File: src/rtl/multicycle_sequencer.sv
// Multi-cycle instruction sequencer: FETCH/DECODE/EXEC/MEM/WB with memory
// req/ack handshakes, ack timeout into a sticky FAULT, and a retired-instruction counter.
module multicycle_sequencer #(
  parameter int TIMEOUT = 16,
  parameter int CNT_W   = 32
) (
  input  logic             clk,
  input  logic             rst,
  input  logic             run,
  input  logic [14:0]      cw,
  input  logic             zero,
  output logic             imem_req,
  input  logic             imem_ack,
  output logic             ir_load,
  output logic             dmem_req,
  output logic             dmem_we,
  input  logic             dmem_ack,
  output logic             rf_we,
  output logic             pc_inc,
  output logic             pc_load,
  output logic [1:0]       pc_sel,
  output logic             fault,
  output logic [2:0]       state,
  output logic [CNT_W-1:0] retire_cnt
);

  // state  | meaning
  // IDLE   | stopped at an instruction boundary
  // FETCH  | imem_req held until imem_ack, IR loaded on ack
  // DECODE | one cycle for cw to settle
  // EXEC   | branch resolution, PC update
  // MEM    | dmem_req held until dmem_ack
  // WB     | register-file write
  // FAULT  | memory ack timeout, sticky until rst
  typedef enum logic [2:0] {
    IDLE   = 3'd0,
    FETCH  = 3'd1,
    DECODE = 3'd2,
    EXEC   = 3'd3,
    MEM    = 3'd4,
    WB     = 3'd5,
    FAULT  = 3'd6
  } state_t;

  localparam int WAIT_W = (TIMEOUT < 2) ? 1 : $clog2(TIMEOUT);
  localparam logic [WAIT_W-1:0] WAIT_LAST = WAIT_W'(TIMEOUT - 1);

  state_t            cur, nxt;
  logic [WAIT_W-1:0] wait_cnt;
  logic              complete;

  logic       rw, ps, mw;
  logic [1:0] md, bs;
  logic       taken, waiting, ack_w;

  assign rw = cw[14];
  assign md = cw[13:12];
  assign bs = cw[11:10];
  assign ps = cw[9];
  assign mw = cw[8];

  assign taken   = (bs == 2'b01) ? (zero ^ ps) : (bs != 2'b00);
  assign waiting = (cur == FETCH) || (cur == MEM);
  assign ack_w   = (cur == FETCH) ? imem_ack : dmem_ack;
  assign state   = cur;

  always_comb begin
    nxt      = cur;
    complete = 1'b0;
    imem_req = 1'b0;
    ir_load  = 1'b0;
    dmem_req = 1'b0;
    dmem_we  = 1'b0;
    rf_we    = 1'b0;
    pc_inc   = 1'b0;
    pc_load  = 1'b0;
    pc_sel   = 2'b00;
    fault    = 1'b0;
    case (cur)
      IDLE: if (run) nxt = FETCH;
      FETCH: begin
        imem_req = 1'b1;
        if (imem_ack) begin
          ir_load = 1'b1;
          nxt     = DECODE;
        end else if (wait_cnt == WAIT_LAST) begin
          nxt = FAULT;
        end
      end
      DECODE: nxt = EXEC;
      EXEC: begin
        if (taken) begin
          pc_load = 1'b1;
          pc_sel  = bs;
        end else begin
          pc_inc = 1'b1;
        end
        if (mw || (md == 2'b01)) nxt = MEM;
        else if (rw)             nxt = WB;
        else                     complete = 1'b1;
      end
      MEM: begin
        dmem_req = 1'b1;
        dmem_we  = mw;
        // ack on the last wait cycle still beats the timeout
        if (dmem_ack) begin
          if (md == 2'b01) nxt = WB;
          else             complete = 1'b1;
        end else if (wait_cnt == WAIT_LAST) begin
          nxt = FAULT;
        end
      end
      WB: begin
        rf_we    = 1'b1;
        complete = 1'b1;
      end
      FAULT: fault = 1'b1;
      default: nxt = IDLE;
    endcase
    if (complete) nxt = run ? FETCH : IDLE;
  end

  always_ff @(posedge clk or posedge rst) begin
    if (rst) begin
      cur        <= IDLE;
      wait_cnt   <= '0;
      retire_cnt <= '0;
    end else begin
      cur <= nxt;
      if (complete) retire_cnt <= retire_cnt + CNT_W'(1);
      // counter is zero whenever not mid-wait, so every FETCH/MEM entry starts at 0
      if (waiting && !ack_w && (nxt == cur)) wait_cnt <= wait_cnt + 1'b1;
      else                                   wait_cnt <= '0;
    end
  end

endmodule

File: config.mk
export PLATFORM = ihp-sg13g2
export DESIGN_NAME = multicycle_sequencer
export DESIGN_NICKNAME = d
export VERILOG_FILES = /design/src/rtl/multicycle_sequencer.sv
export SDC_FILE = /design/constraint.sdc
export NUM_CORES = 1
export LEC_CHECK = 0
export ABC_AREA = 1
export BUFFER_PORTS_ARGS = -buffer_cell sg13g2_buf_2
export CORE_ASPECT_RATIO = 0.75
export CORE_UTILIZATION = 40
export CTS_BUF_LIST = sg13g2_buf_8
export CTS_CLUSTER_DIAMETER = 200
export CTS_CLUSTER_SIZE = 7
export DETAILED_ROUTE_END_ITERATION = 8
export HOLD_SLACK_MARGIN = 0.08
export PLACE_DENSITY = 0.66
export SKIP_CTS_REPAIR_TIMING = 1
export SYNTH_ARGS = -nofsm -noshare
export SYNTH_HDL_FRONTEND = slang
export SYNTH_SLANG_ARGS = --single-unit
File: constraint.sdc
create_clock -name clk -period 3.35 [get_ports clk]
set_input_delay 0.1675 -clock clk [delete_from_list [all_inputs] [get_ports clk]]
set_output_delay 0.1675 -clock clk [all_outputs]
set_load 0.01 [all_outputs]
======== Word level (Yosys, flattened, before mapping) ========
Cells that the tools add are included.
storage, ports and cells
  logic and storage cells ................. 55
  bits in registers ....................... 39
  bits of input ports ..................... 21
cells by class
  bitwise gates (word level) .............. 1
  muxes and demuxes ....................... 31
  eq/ne operators ......................... 10
  add/subtract/negate cells ............... 2
  reduce and logical (&&, ||, !) cells .... 8
operators by type and width
  kind                                            count
  adder 32 x 1 -> 32 bit (second input constant)  1
  two-way mux 3 bit                               8
  two-way mux 1 bit                               18
  case mux 3 bit (6 select lines)                 1
  == test 3 bit (second input constant)           3
  == test 3 x 2 -> 1 bit (second input constant)  2
  adder 4 x 1 -> 4 bit (second input constant)    1
  == test 2 x 1 -> 1 bit (second input constant)  2
  == test 4 bit (second input constant)           1
  two-way mux 2 bit                               2
  two-way mux 4 bit                               1
  == test 3 x 1 -> 1 bit (second input constant)  1
  == test 3 bit                                   1
  zero test 3 bit                                 1
  case mux 1 bit (3 select lines)                 1
  logical AND 1 bit                               2
  logical OR 1 bit                                2
  nonzero test 2 bit                              1
  OR reduction 2 bit                              1
  zero test 1 bit                                 1
  XOR 1 bit                                       1

======== Logic depth before layout (Yosys ltp) ========
Gate-level depths: netlist (run 1).
  depth in word-level cells ............... 8
  depth in mapped cells ................... 10
  mapped depth without buffers ............ 10

======== Worst setup path before layout (run 1) ========
Ideal clock, no wire load.
  path type ............................... reg-to-reg
  start ................................... register cur[2], in the netlist state[2]
  end ..................................... register retire_cnt[17]
  slack ................................... 2033 ps
  required time ........................... 3231 ps
  cell stages (with the launch flop) ...... 10
  arrival ................................. 1198 ps
  setup time .............................. 119 ps
  cell sequence ........................... dfrbpq_1 > inv_2 > nor3_2 > nand3_1 > nand3_1 > nand4_1 > nor3_2 > nand2_1 > nand2_1 > nand2_1
on the way
  cells in the longest elaborated chain, start to end .. 2
  elaborated cells between the ends (all ways) .. 4
  classes of those cells .................. 3 x eq/ne; 1 x mux
RTL lines
  what                                                            line  RTL
  start: declaration                                              48    state_t cur, nxt;
  start signal: assignment                                        129   cur <= nxt;
  == test 3 bit / == test 3 x 2 -> 1 bit (equally long branches)  79    case (cur)
  case mux 1 bit (3 select lines) (*)                             79
  end signal: assignment                                          130   if (complete) retire_cnt <= retire_cnt + CNT_W'(1);
  end: declaration                                                24    output logic [CNT_W-1:0] retire_cnt
Mark *: on every way between the ends. The rest lies on a longest branch, timed or not.
A chain may end at the register's enable or synchronous reset.

======== Final worst setup path (run 1) ========
  start ................................... register cur[0], in the netlist state[0]
  end ..................................... register retire_cnt[31]
Same word-level chain as after synthesis.

==> results of run 1 <==
==> power breakdown <==
part	internal (uW)	switching [uW]	total [uW]
Sequential	701	34.3	735
Clock	198	115	313
Combinational	79.4	117	196
==> stage by stage <==
| stage | worst slack [ns] | utilization (%) | cells | hold WS [ns] |
|---|---|---|---|---|
| after CTS | 1.594 | 51.96 | 275 | 0.1899 |
| after global placement | 1.659 | 49.22 | 265 | 0.2583 |
| after floorplan | 2.033 | - | 203 | 0.2461 |
| after global routing | 1.385 | 51.96 | 275 | 0.1890 |
| final | 1.627 | 51.96 | 275 | 0.2015 |
| after detailed placement | 1.603 | 49.22 | 265 | 0.2623 |
==> critical path: stages, from the launching register on <==
cell and delay [ns]:
sg13g2_dfrbpq_1 0.24, sg13g2_nand2_2 0.08, sg13g2_nor2_1 0.17, sg13g2_nand3_1 0.12
sg13g2_nand3_1 0.14, sg13g2_buf_1 0.20, sg13g2_nand3_1 0.22, sg13g2_nor3_2 0.17
sg13g2_nand3_1 0.14, sg13g2_xnor2_1 0.12
==> placed cells by master (no fill, tap or decap) <==
cell type        instances
sg13g2_buf_2            57
sg13g2_dfrbpq_1         39
sg13g2_nand2_1          30
sg13g2_inv_1            26
sg13g2_nor2_1           25
sg13g2_a21oi_1          15
sg13g2_nand3_1          12
sg13g2_nor2b_1          11
sg13g2_xnor2_1          11
sg13g2_buf_8             9
sg13g2_xor2_1            8
sg13g2_nor3_1            6
sg13g2_buf_1             6
sg13g2_o21ai_1           5
sg13g2_nor3_2            4
sg13g2_nand4_1           4
sg13g2_a22oi_1           2
sg13g2_nand2_2           1
sg13g2_inv_2             1
sg13g2_and3_1            1
sg13g2_and2_1            1
sg13g2_a221oi_1          1
==> registers in the layout (all words and copies together), names as in the netlist <==
register,flops
retire_cnt,32
state,3
wait_cnt,4
==> logic make-up (layout without fill, tap and decap cells) <==
group / count (synthesis) / count (layout)
simple gates: 95 / 95
flops: 39 / 39
buf+inv: 27 / 99
compound gates: 23 / 23
xor+xnor: 19 / 19
==> layer usage <==
| layer | up-vias | global-route usage, % |
|---|---|---|
| Metal1 | 832 | - |
| Metal2 | 647 | 14.26 |
| Metal3 | 14 | 8.583 |
| Metal4 | 0 | 0 |
| Metal5 | - | 0 |
==> how the worst max path moves through the flow <==
stage                       startpoint                          to  cells past startpoint
floorplan           state[2]$_DFF_PP0_  retire_cnt[17]$_DFFE_PP0P_                      9
global placement    state[0]$_DFF_PP0_  retire_cnt[31]$_DFFE_PP0P_                      9
detailed placement  state[0]$_DFF_PP0_  retire_cnt[31]$_DFFE_PP0P_                      9
CTS                 state[0]$_DFF_PP0_  retire_cnt[31]$_DFFE_PP0P_                      9
global route        state[2]$_DFF_PP0_  retire_cnt[31]$_DFFE_PP0P_                      9
finish              state[0]$_DFF_PP0_  retire_cnt[31]$_DFFE_PP0P_                      9
==> layout make-up <==
cell class | count | area (um^2)
fillers | 482 | 3818
repair buffers | 63 | 560.7
flip-flops and latches | 39 | 1911
clock buffers | 9 | 212.3
inverters | 26 | 143.3
multi-input cells | 137 | 1297
clock inverters | 1 | 5.443
==> results.txt, run 1 <==
* Endpoints failing setup: 0
* Total number of clock tree sinks: 39
- In the synthesized netlist, the cells that appear most often are 39 x sg13g2_dfrbpq_1, 30 x sg13g2_nand2_1, 25 x sg13g2_inv_1, 25 x sg13g2_nor2_1, 15 x sg13g2_a21oi_1.
- The count of nets left with antenna violations once routing finished came out at 0.
- Worst relative slew slack: 86.14%
- Sorting the synthesized cells by area gives the leading types as sg13g2_dfrbpq_1 57%, sg13g2_nand2_1 6.5%, sg13g2_nor2_1 5.4%.
- The floorplan step defined a core boundary enclosing 7947 um^2.
- Final Instance Area: 4130 um^2
* Initial standard-cell utilization of the core: 42.26%
- Along the worst hold path, the cell count comes to 3.
- TritonCTS clock tree: done
- Setup repair after global routing missed its margin: no
* FF-to-FF Start: state[0]$_DFF_PP0_
* Combinational family with the most area after synthesis: simple AND/OR/NAND/NOR gates
- First-pass detailed-route iteration total: 4
- After Yosys synthesis, XOR and XNOR cells account for 8.212% of the synthesized area.
* WL/cell: 22.02 um
* Worst-path clk slew: 0.03 ns
- Tap cell count: 0
* Simple logic cell fraction of the synthesized area: 23.93%
- Accumulated negative setup slack: 0 ns
* Number of nets produced by synthesis: 224
- Detailed routing placed a total of 2.552 mm of wire on Metal3.
- The final hold violation count was 0.
* Wire length on Metal2: 3.457 mm
- STA puts the critical path data required time at 3.40 ns.
- Global routing finished with a remaining overflow of 0.
- Number of nets at the end of the flow: 297
- For this run, the leading register cell type out of synthesis is sg13g2_dfrbpq_1.
- Post-synthesis instance area: 3358 um^2
- Of the post-synthesis cell area, the part taken by muxes is 0%.
- Placer Congestion: 0.4674
* Destination of the worst register-to-register timing path: retire_cnt[31]$_DFFE_PP0P_
- The initialized floorplan defines 20 standard-cell rows.
- Of the cells placed in the final design, the portion with a size suffix greater than 1 is 26.18%.
- The H-tree was split into 3 levels.
- Number of top-level pins: 66
- Compound-Gate Fraction of Synth Area: 6.481%
* Reported max-cap violation count: 0
- Number of DRC markers after the initial detailed-route iteration: 61
* Max rail drop VDD: 0.002638 V
* Leading cell type by number of instances after synthesis: sg13g2_dfrbpq_1
- Max-fanout violation count: 0
* Min Tclk post-route: 1.723 ns
* DIE WIDTH: 140.8 um
* Final count of pins violating max slew: 0
- Maximum number of pins on one net before global-route repair: 9
- Compared with the post-synthesis result, the final layout area differs by 22.96%.
* Transition time at the pin with the least slew margin: 0.3474 ns
- Cell type contributing the most total cell area after synthesis: sg13g2_dfrbpq_1
* Highest routed metal layer: Metal4
- After technology mapping, the gate count stands at 203.
- Flop-to-flop setup slack: 1.63 ns
* DP Wirelength: 4.924 mm
* Ys Warns: 1
* Crit share post-route: 51.42%
- From bottom edge to top edge, the die measures 114.4 um.
- The first global-routing pass estimated 9.633 mm of wire.
- Clock tree synthesis selected as its root buffer the cell sg13g2_buf_8.
- Power per cell area: 301.3 nW/um^2
* Yosys cell types: 20
* Class of the most critical setup path: flip-flop to flip-flop
- GRT Util Overall: 5.514%
- Area after detailed placement: 3912 um^2
* Via Count: 1,493
- In this run the worst path has a maximum fanout of 8.
- In this run, synthesis produced a sequential element count of 39.
- Category of the worst setup path launch point: flip-flop
* Number of buffers inserted during clock tree synthesis: 9
- DRC viols: 0
* Result of the run: completed
* Proportion of synthesized chip area in sequential cells: 56.89%
* Syn_area_per_cell: 16.54 um^2
- The later pin in the worst-skew pair is clocked with a latency of 0.17 ns.
- Area share of the largest cell type after synthesis: 56.89%
* Worst hold path class: input port to flip-flop
- The path with the worst hold slack has its endpoint at state[0]$_DFF_PP0_.
- Wires add up to 6.056 mm.
* Via count of the first global-routing pass: 1,542
- Overall die area: 16,100 um^2
* Number of buffers added on ports: 57
* Critical path endpoint category: flip-flop
* Number of antenna violations at the first check in global routing: 0
- Power comes to 1244 uW.
* Layout Skew: 0.002143 ns
- Wire segments on Metal4 add up to 46 um in the final route.
- In this run the static leakage power is 0.2544 uW.
- Maximum buffer depth of the clock tree: 2
- Dividing the detail-routed via count by the number of cells gives 5.429.
* Worst min-delay path startpoint: run
- Length in cells of the worst reg-to-reg path: 9
- STA puts the critical path data arrival time at 1.77 ns.
- 0 antenna diodes ended up in the layout.
- For this run, the top clock speed supported by timing is 0.5805 GHz.
Power figures use the tool's default switching activity.
==> run 2, diff against run 1 <==
--- a/config.mk
+++ b/config.mk
@@ -5,7 +5,7 @@
 export SDC_FILE = /design/constraint.sdc
 export NUM_CORES = 1
 export LEC_CHECK = 0
-export ABC_AREA = 1
+export ABC_AREA = 0
 export BUFFER_PORTS_ARGS = -buffer_cell sg13g2_buf_2
 export CORE_ASPECT_RATIO = 0.75
 export CORE_UTILIZATION = 40
@@ -14,7 +14,6 @@
 export CTS_CLUSTER_SIZE = 7
 export DETAILED_ROUTE_END_ITERATION = 8
 export HOLD_SLACK_MARGIN = 0.08
-export PLACE_DENSITY = 0.66
 export SKIP_CTS_REPAIR_TIMING = 1
 export SYNTH_ARGS = -nofsm -noshare
 export SYNTH_HDL_FRONTEND = slang
==> constraint.sdc (replaced) <==
create_clock -name clk -period 1.78 [get_ports clk]
set_input_delay 0.089 -clock clk [delete_from_list [all_inputs] [get_ports clk]]
set_output_delay 0.089 -clock clk [all_outputs]
set_load 0.01 [all_outputs]
==> run 2 against run 1 <==
  * Worst setup slack worse by 1.4 ns
  * Via count is 2.3% higher
  * Sequential cell count stayed put
  * Highest routed layer unchanged
==> results.txt, run 2 <==
- Setup violations remaining at the end of the flow were counted as 0.
* Transition time at the pin with the least slew margin: 0.3972 ns
- Syn_area_per_cell: 18.05 um^2
* Initial standard-cell utilization of the core: 41.77%
- The number of max-fanout violations in the final report came to 0.
- Total number of clock tree sinks: 39
- Overflow left after global routing: 0
- DRC viols: 0
- Data on the critical path arrives at its endpoint at 1.58 ns.
- The final hold violation count is 0.
* Post-synthesis register bit count: 39
- Dividing the detail-routed wire length by the instance count gives 24.24 um.
- Proportion of synthesized chip area in sequential cells: 52.65%
- Max-cap violations in this run came to 0.
- The register with the most flip-flops in the layout has 32 of them.
- Highest routed metal layer: Metal4
- The number of global-route vias before repair is 1,646.
* Leading cell type by number of instances after synthesis: sg13g2_dfrbpq_1
- Total Metal3 wirelength after detailed routing: 2.812 mm
- Cell type contributing the most total cell area after synthesis: sg13g2_dfrbpq_1
- The cell area that synthesis handed to floorplanning was 3629 um^2.
- The congestion estimate from routability-driven global placement came to 0.4833.
- First-pass GRT wire length: 10.58 mm
- Biggest register: retire_cnt
- Area share of the largest cell type after synthesis: 52.65%
- After the first detailed-routing iteration, the DRC count stood at 64.
- STA classifies the critical path startpoint as a flip-flop.
- Via density: 5.473
* Wire length on Metal2: 3.860 mm
- Min Tclk post-route: 1.530 ns
- The library cells used most frequently in the layout, excluding fill and tap cells, are 59 x sg13g2_buf_2, 39 x sg13g2_dfrbpq_1, 19 x sg13g2_nor2_1, 19 x sg13g2_xor2_1, 17 x sg13g2_inv_1.
- Insertion delay of the later-clocked pin in the worst-skew pair: 0.17 ns
- Worst-path clk slew: 0.03 ns
- The number of nets handed over by synthesis was 222.
- Layout Skew: 0.003076 ns
* Maximum number of pins on one net before global-route repair: 9
* Std-Cell Core Area: 8687 um^2
- OpenSTA, run right after detailed placement, puts the worst setup slack at 0.2271 ns.
- Worst hold slack: 0.1053 ns
- Wires add up to 6.763 mm.
* Most common cell after layout, fill and taps aside: sg13g2_buf_2
- The max-slew violation count is 0.
- Pin placement for this block handled 66 I/O pins.
- In this run, distinct cell masters in the synthesized netlist total 27.
- For this run, the detailed router's first-pass iteration total came to 4.
- Worst hold path class: input port to flip-flop
- GRT Util Overall: 5.593%
- The worst setup path is of the flip-flop to flip-flop kind.
* Commonest cells post-synth: 39 x sg13g2_dfrbpq_1, 19 x sg13g2_nor2_1, 19 x sg13g2_xor2_1
- In this run the core area contains 21 standard-cell rows.
- 0 antenna diodes ended up in the layout.
* TritonCTS clock tree: done
- Overall die area: 17,030 um^2
- The initial antenna violation count is 0.
- Among all flip-flop cells after synthesis, the most frequent one is sg13g2_dfrbpq_1.
- Fraction of final layout cells with drive strength greater than 1: 27.96%
- Result of the run: completed
- Measured against its own limit, the worst slew margin works out to 84.16%.
* Max rail drop VDD: 0.004347 V
* Antenna Violating Nets Remaining: 0
- DIE WIDTH: 145.0 um
- Setup repair after global routing left no endpoint under its margin.
* Power Total: 2373 uW
- Input and output buffers added on the ports amount to 57.
- Number of nets at the end of the flow: 301
- Across the placement rows, the number of tap cells is 0.
- By area the synthesized netlist is led by sg13g2_dfrbpq_1 53%, sg13g2_xor2_1 7.6%, sg13g2_xnor2_1 6.4%.
- The analysis attributes to cell leakage a power of 0.2879 uW.
- Derived from the worst setup path, the maximum achievable clock frequency is 0.6536 GHz.
- The routed design uses 89 um of Metal4 wire.
- Crit share post-route: 85.96%
* Maximum buffer depth of the clock tree: 2
* Area growth from synthesis to layout: 21.75%
* Accumulated negative setup slack: 0 ns
- STA puts the critical path data required time at 1.83 ns.
- Post-synthesis cell count: 201
- For this block, the via count after detailed routing is 1,527.
* CTS Root Cell: sg13g2_buf_8
- Critical path endpoint category: flip-flop
- DP Wirelength: 5.384 mm
- Number of buffers inserted during clock tree synthesis: 9
- Total number of H-tree levels: 3
- Power spread over the standard cell area amounts to 537.2 nW/um^2.
* Slack of the critical path: 0.2499 ns
- Ys Warns: 1
* Crit-path max FO: 7
- Vertical die dimension: 117.5 um
## run 2: cell count changes after synthesis, sizes merged, moves of 9 or more
cell   delta
inv       -9
nor4     +15
a21oi    -10
xor2     +11
nand2    -22
## run 2: layer usage
layer	vias to the layer above	global-route usage [%]
Metal5	-	0
Metal4	0	0.1647
Metal3	15	8.428
Metal2	643	14.63
Metal1	869	-
## run 2: path summary, 6_finish.rpt
check	start	endpoint	slack, ns	cells past startpoint
worst min register to register	retire_cnt[31]$_DFFE_PP0P_	retire_cnt[31]$_DFFE_PP0P_	0.28	1
worst max-delay path	state[0]$_DFF_PP0_	retire_cnt[28]$_DFFE_PP0P_	0.25	6
worst min-delay path	run	state[0]$_DFF_PP0_	0.11	3
worst max register to register	state[0]$_DFF_PP0_	retire_cnt[28]$_DFFE_PP0P_	0.25	6
min in group asynchronous	rst	retire_cnt[31]$_DFFE_PP0P_	0.14	2
max in group asynchronous	rst	retire_cnt[17]$_DFFE_PP0P_	1.15	4
## run 2: metrics by stage
| stage | utilization [%] | cell area (um^2) | instances |
|---|---|---|---|
| 2_1_floorplan | - | 3629 | 201 |
| 3_3_place_gp | 48.35 | 4200 | 269 |
| 3_5_place_dp | 48.35 | 4200 | 269 |
| 4_1_cts | 50.86 | 4418 | 279 |
| 5_1_grt | 50.86 | 4418 | 279 |
| 6_report | 50.86 | 4418 | 279 |
## run 2: kinds of logic (layout without fill, tap and decap cells)
kind of cell    Yosys count  after routing  share of synthesized area (%)
compound gates           14             14                          3.748
buf+inv                  22            100                          4.400
flops                    39             39                          52.65
simple gates             91             91                          25.20
xor+xnor                 35             35                          14.00
## run 2: power by group
group          internal [uW]  switching (uW)
registers               1300            73.5
clock network            372             226
logic                    183             218
total                   1860             517
## run 2: layout make-up
class,instances,area (um^2)
clock inverter,1,5.443
sequential,39,1911
inverter,17,94.35
fill,506,4269
timing repair buffer,73,636.9
clock buffer,9,212.3
multi-input combinational,140,1559
## run 2: worst max-delay path: stages (launching register included)
cell and delay (ns):
sg13g2_dfrbpq_1 0.25, sg13g2_nand3b_1 0.20, sg13g2_nor4_2 0.22, sg13g2_o21ai_1 0.28
sg13g2_buf_2 0.17, sg13g2_nor4_1 0.16, sg13g2_xor2_1 0.13
==> run 3, diff against run 2 <==
--- a/config.mk
+++ b/config.mk
@@ -7,13 +7,16 @@
 export LEC_CHECK = 0
 export ABC_AREA = 0
 export BUFFER_PORTS_ARGS = -buffer_cell sg13g2_buf_2
+export CELL_PAD_IN_SITES_DETAIL_PLACEMENT = 1
+export CELL_PAD_IN_SITES_GLOBAL_PLACEMENT = 2
 export CORE_ASPECT_RATIO = 0.75
-export CORE_UTILIZATION = 40
+export CORE_UTILIZATION = 35
 export CTS_BUF_LIST = sg13g2_buf_8
 export CTS_CLUSTER_DIAMETER = 200
 export CTS_CLUSTER_SIZE = 7
 export DETAILED_ROUTE_END_ITERATION = 8
 export HOLD_SLACK_MARGIN = 0.08
+export PLACE_DENSITY_LB_ADDON = 0.1
 export SKIP_CTS_REPAIR_TIMING = 1
 export SYNTH_ARGS = -nofsm -noshare
 export SYNTH_HDL_FRONTEND = slang
==> run 3 against run 2 <==
  * Design area grew 0.58%
  * Power grew 0.32%
  * Wire length grew 5.9%
  * Sequential power is essentially flat
  * First-iteration DRC count shrank 34%
  * Critical path depth is the same
  * Worst hold slack gained 0.0081 ns
  * Clock skew is essentially flat
  * Non-clock buffer count grew 4
  * Die area grew 10%
  * Final cell count grew 1.4%
  * Critical path type unchanged
==> results.txt, run 3 (synthesis gave the netlist of run 2 again) <==
- Result of the run: completed
- Area growth from synthesis to layout: 22.45%
- The initialized floorplan defines 22 standard-cell rows.
* Maximum buffer depth of the clock tree: 2
- Total number of clock tree sinks: 39
* Maximum cell stage delay along the critical path: 0.37 ns
- CP delay by family, top: simple AND/OR/NAND/NOR gates
* Required @ worst endpoint: 1.82 ns
* Via count of the first global-routing pass: 1,800
- Overall routed net length: 7.164 mm
- The worst path needs 1.576 ns of the cycle, external delays included.
- Maximum number of pins on one net before global-route repair: 9
- In this run, placement finished with an instance count of 273.
* Worst hold path class: input port to flip-flop
* Overflow left after global routing: 0
* GRT Util Overall: 5.437%
- In this run the remaining antenna-violating nets after routing total 0.
* Hold violation total from the final report: 0
- The max-slew violation count was 0.
- Storage element area: 1911 um^2
- Max-fanout violation count: 0
- Max rail drop VDD: 0.008700 V
- The signal on the critical path passes through nand2_1, nor3_1, nand3_1, buf_1, nor4_1, xor2_1.
- In this run the power density over the cells is 535.8 nW/um^2.
- Number of antenna violations at the first check in global routing: 0
- Vertical die dimension: 123.2 um
- After the last flow step, the layout net total stands at 305.
- STA puts the critical path data arrival time at 1.62 ns.
- The clock tree synthesis step divided the H-tree into 3 levels.
- WL/cell: 25.31 um
* Layout Skew: 0.003057 ns
* DP Wirelength: 5.807 mm
- Critical path endpoint category: flip-flop
* Std-Cell Core Area: 9740 um^2
* CTS Root Cell: sg13g2_buf_8
* Area used by multi-input combinational logic: 1559 um^2
- The initial utilization of the core area, before any placement, comes to 37.26%.
* Count of buffering cells on the critical path with inverters included: 1
- Number of buffers inserted during clock tree synthesis: 9
* Transition time at the pin with the least slew margin: 0.3576 ns
* First-pass GRT wire length: 11.48 mm
- Overall die area: 18,790 um^2
- The finished layout holds 283 standard cells, fillers aside.
- The critical path is of the flip-flop to flip-flop type.
- Most common cell after layout, fill and taps aside: sg13g2_buf_2
* First-pass detailed-route iteration total: 4
- DRC viols: 0
- The die is 152.6 um wide.
- At the later pin of the worst-skew pair, clock insertion delay measures 0.17 ns.
- Setup repair after global routing left no endpoint under its margin.
- Endpoints failing setup: 0
- TritonCTS clock tree: done
- Slack of the critical path: 0.2038 ns
- Flop-to-flop setup slack: 0.20 ns
* Crit-path max FO: 8
- Count of inserted antenna diode cells: 0
- In the final timing run, aggregate negative setup slack is 0 ns.
* F_max: 0.6344 GHz
* Fraction of final layout cells with drive strength greater than 1: 26.86%
* Biggest register: retire_cnt
- Category of the worst setup path launch point: flip-flop
- 66 I/O pins were placed.
- The filler cells instantiated in the layout total 676.
- The detailed router placed 1,582 vias in this run.
- Port buffering added 57 buffers.
* Static leakage: 0.3282 uW
- Number of DRC markers after the initial detailed-route iteration: 42
- Placer Congestion: 0.5075
- Max-cap violations in this run came to 0.
- Worst relative slew slack: 85.74%
- Tap cell count: 0
- Of the available clock period, the critical path in the final layout requires 88.55%.
- Post-place setup slack: 0.2327 ns
- Max stage delay cell, worst path: sg13g2_nand3_1
- The top cell types in the final layout, fill and taps aside, are 57 x sg13g2_buf_2, 39 x sg13g2_dfrbpq_1, 20 x sg13g2_buf_1, 19 x sg13g2_nor2_1, 19 x sg13g2_xor2_1.
- Worst-path clk slew: 0.03 ns
- The register with the most flip-flops in the layout has 32 of them.
- Via density: 5.590
## run 3: worst paths after layout
kind / from / end / depth (start not counted)
min: run / state[0]$_DFF_PP0_ / 3
max in group asynchronous: rst / retire_cnt[7]$_DFFE_PP0P_ / 4
min in group asynchronous: rst / retire_cnt[22]$_DFFE_PP0P_ / 2
max reg2reg: retire_cnt[5]$_DFFE_PP0P_ / retire_cnt[13]$_DFFE_PP0P_ / 6
max: retire_cnt[5]$_DFFE_PP0P_ / retire_cnt[13]$_DFFE_PP0P_ / 6
min reg2reg: retire_cnt[31]$_DFFE_PP0P_ / retire_cnt[31]$_DFFE_PP0P_ / 1
## run 3: metrics by stage
step,util [%],hold WS [ns],area (um^2),total power (uW)
final,45.62,0.1135,4443,2381
after global routing,45.62,0.1280,4443,2490
after floorplan,-,0.2031,3629,1619
after global placement,43.39,0.2661,4226,1800
after CTS,45.62,0.09936,4443,2405
after detailed placement,43.39,0.2795,4226,1803
## run 3: cell type report
cell class / instances / share of cell area [%]
clock inverters: 1 / 0.1225
repair buffers: 77 / 14.90
multi-input cells: 140 / 35.08
flip-flops and latches: 39 / 43.00
clock buffers: 9 / 4.777
inverters: 17 / 2.123
## run 3: power by group
part | switching (uW) | total, uW | internal (uW)
clock network | 221 | 593 | 372
registers | 77.8 | 1380 | 1300
logic | 223 | 409 | 186
## run 3: tightest hold or removal path, cell delays in order
cell and delay [ns]:
sg13g2_buf_2 0.07, sg13g2_nor2_1 0.06, sg13g2_a21oi_1 0.04
## run 3: routing by layer
metal / global-route usage [%] / up-vias / routed length (um) / part of all wire [%]
Metal1: - / 878 / - / -
Metal2: 12.92 / 702 / 3785 / 53
Metal3: 9.248 / 2 / 3364 / 47
Metal4: 0 / 0 / 15 / 0.21
Metal5: 0 / - / 0 / 0
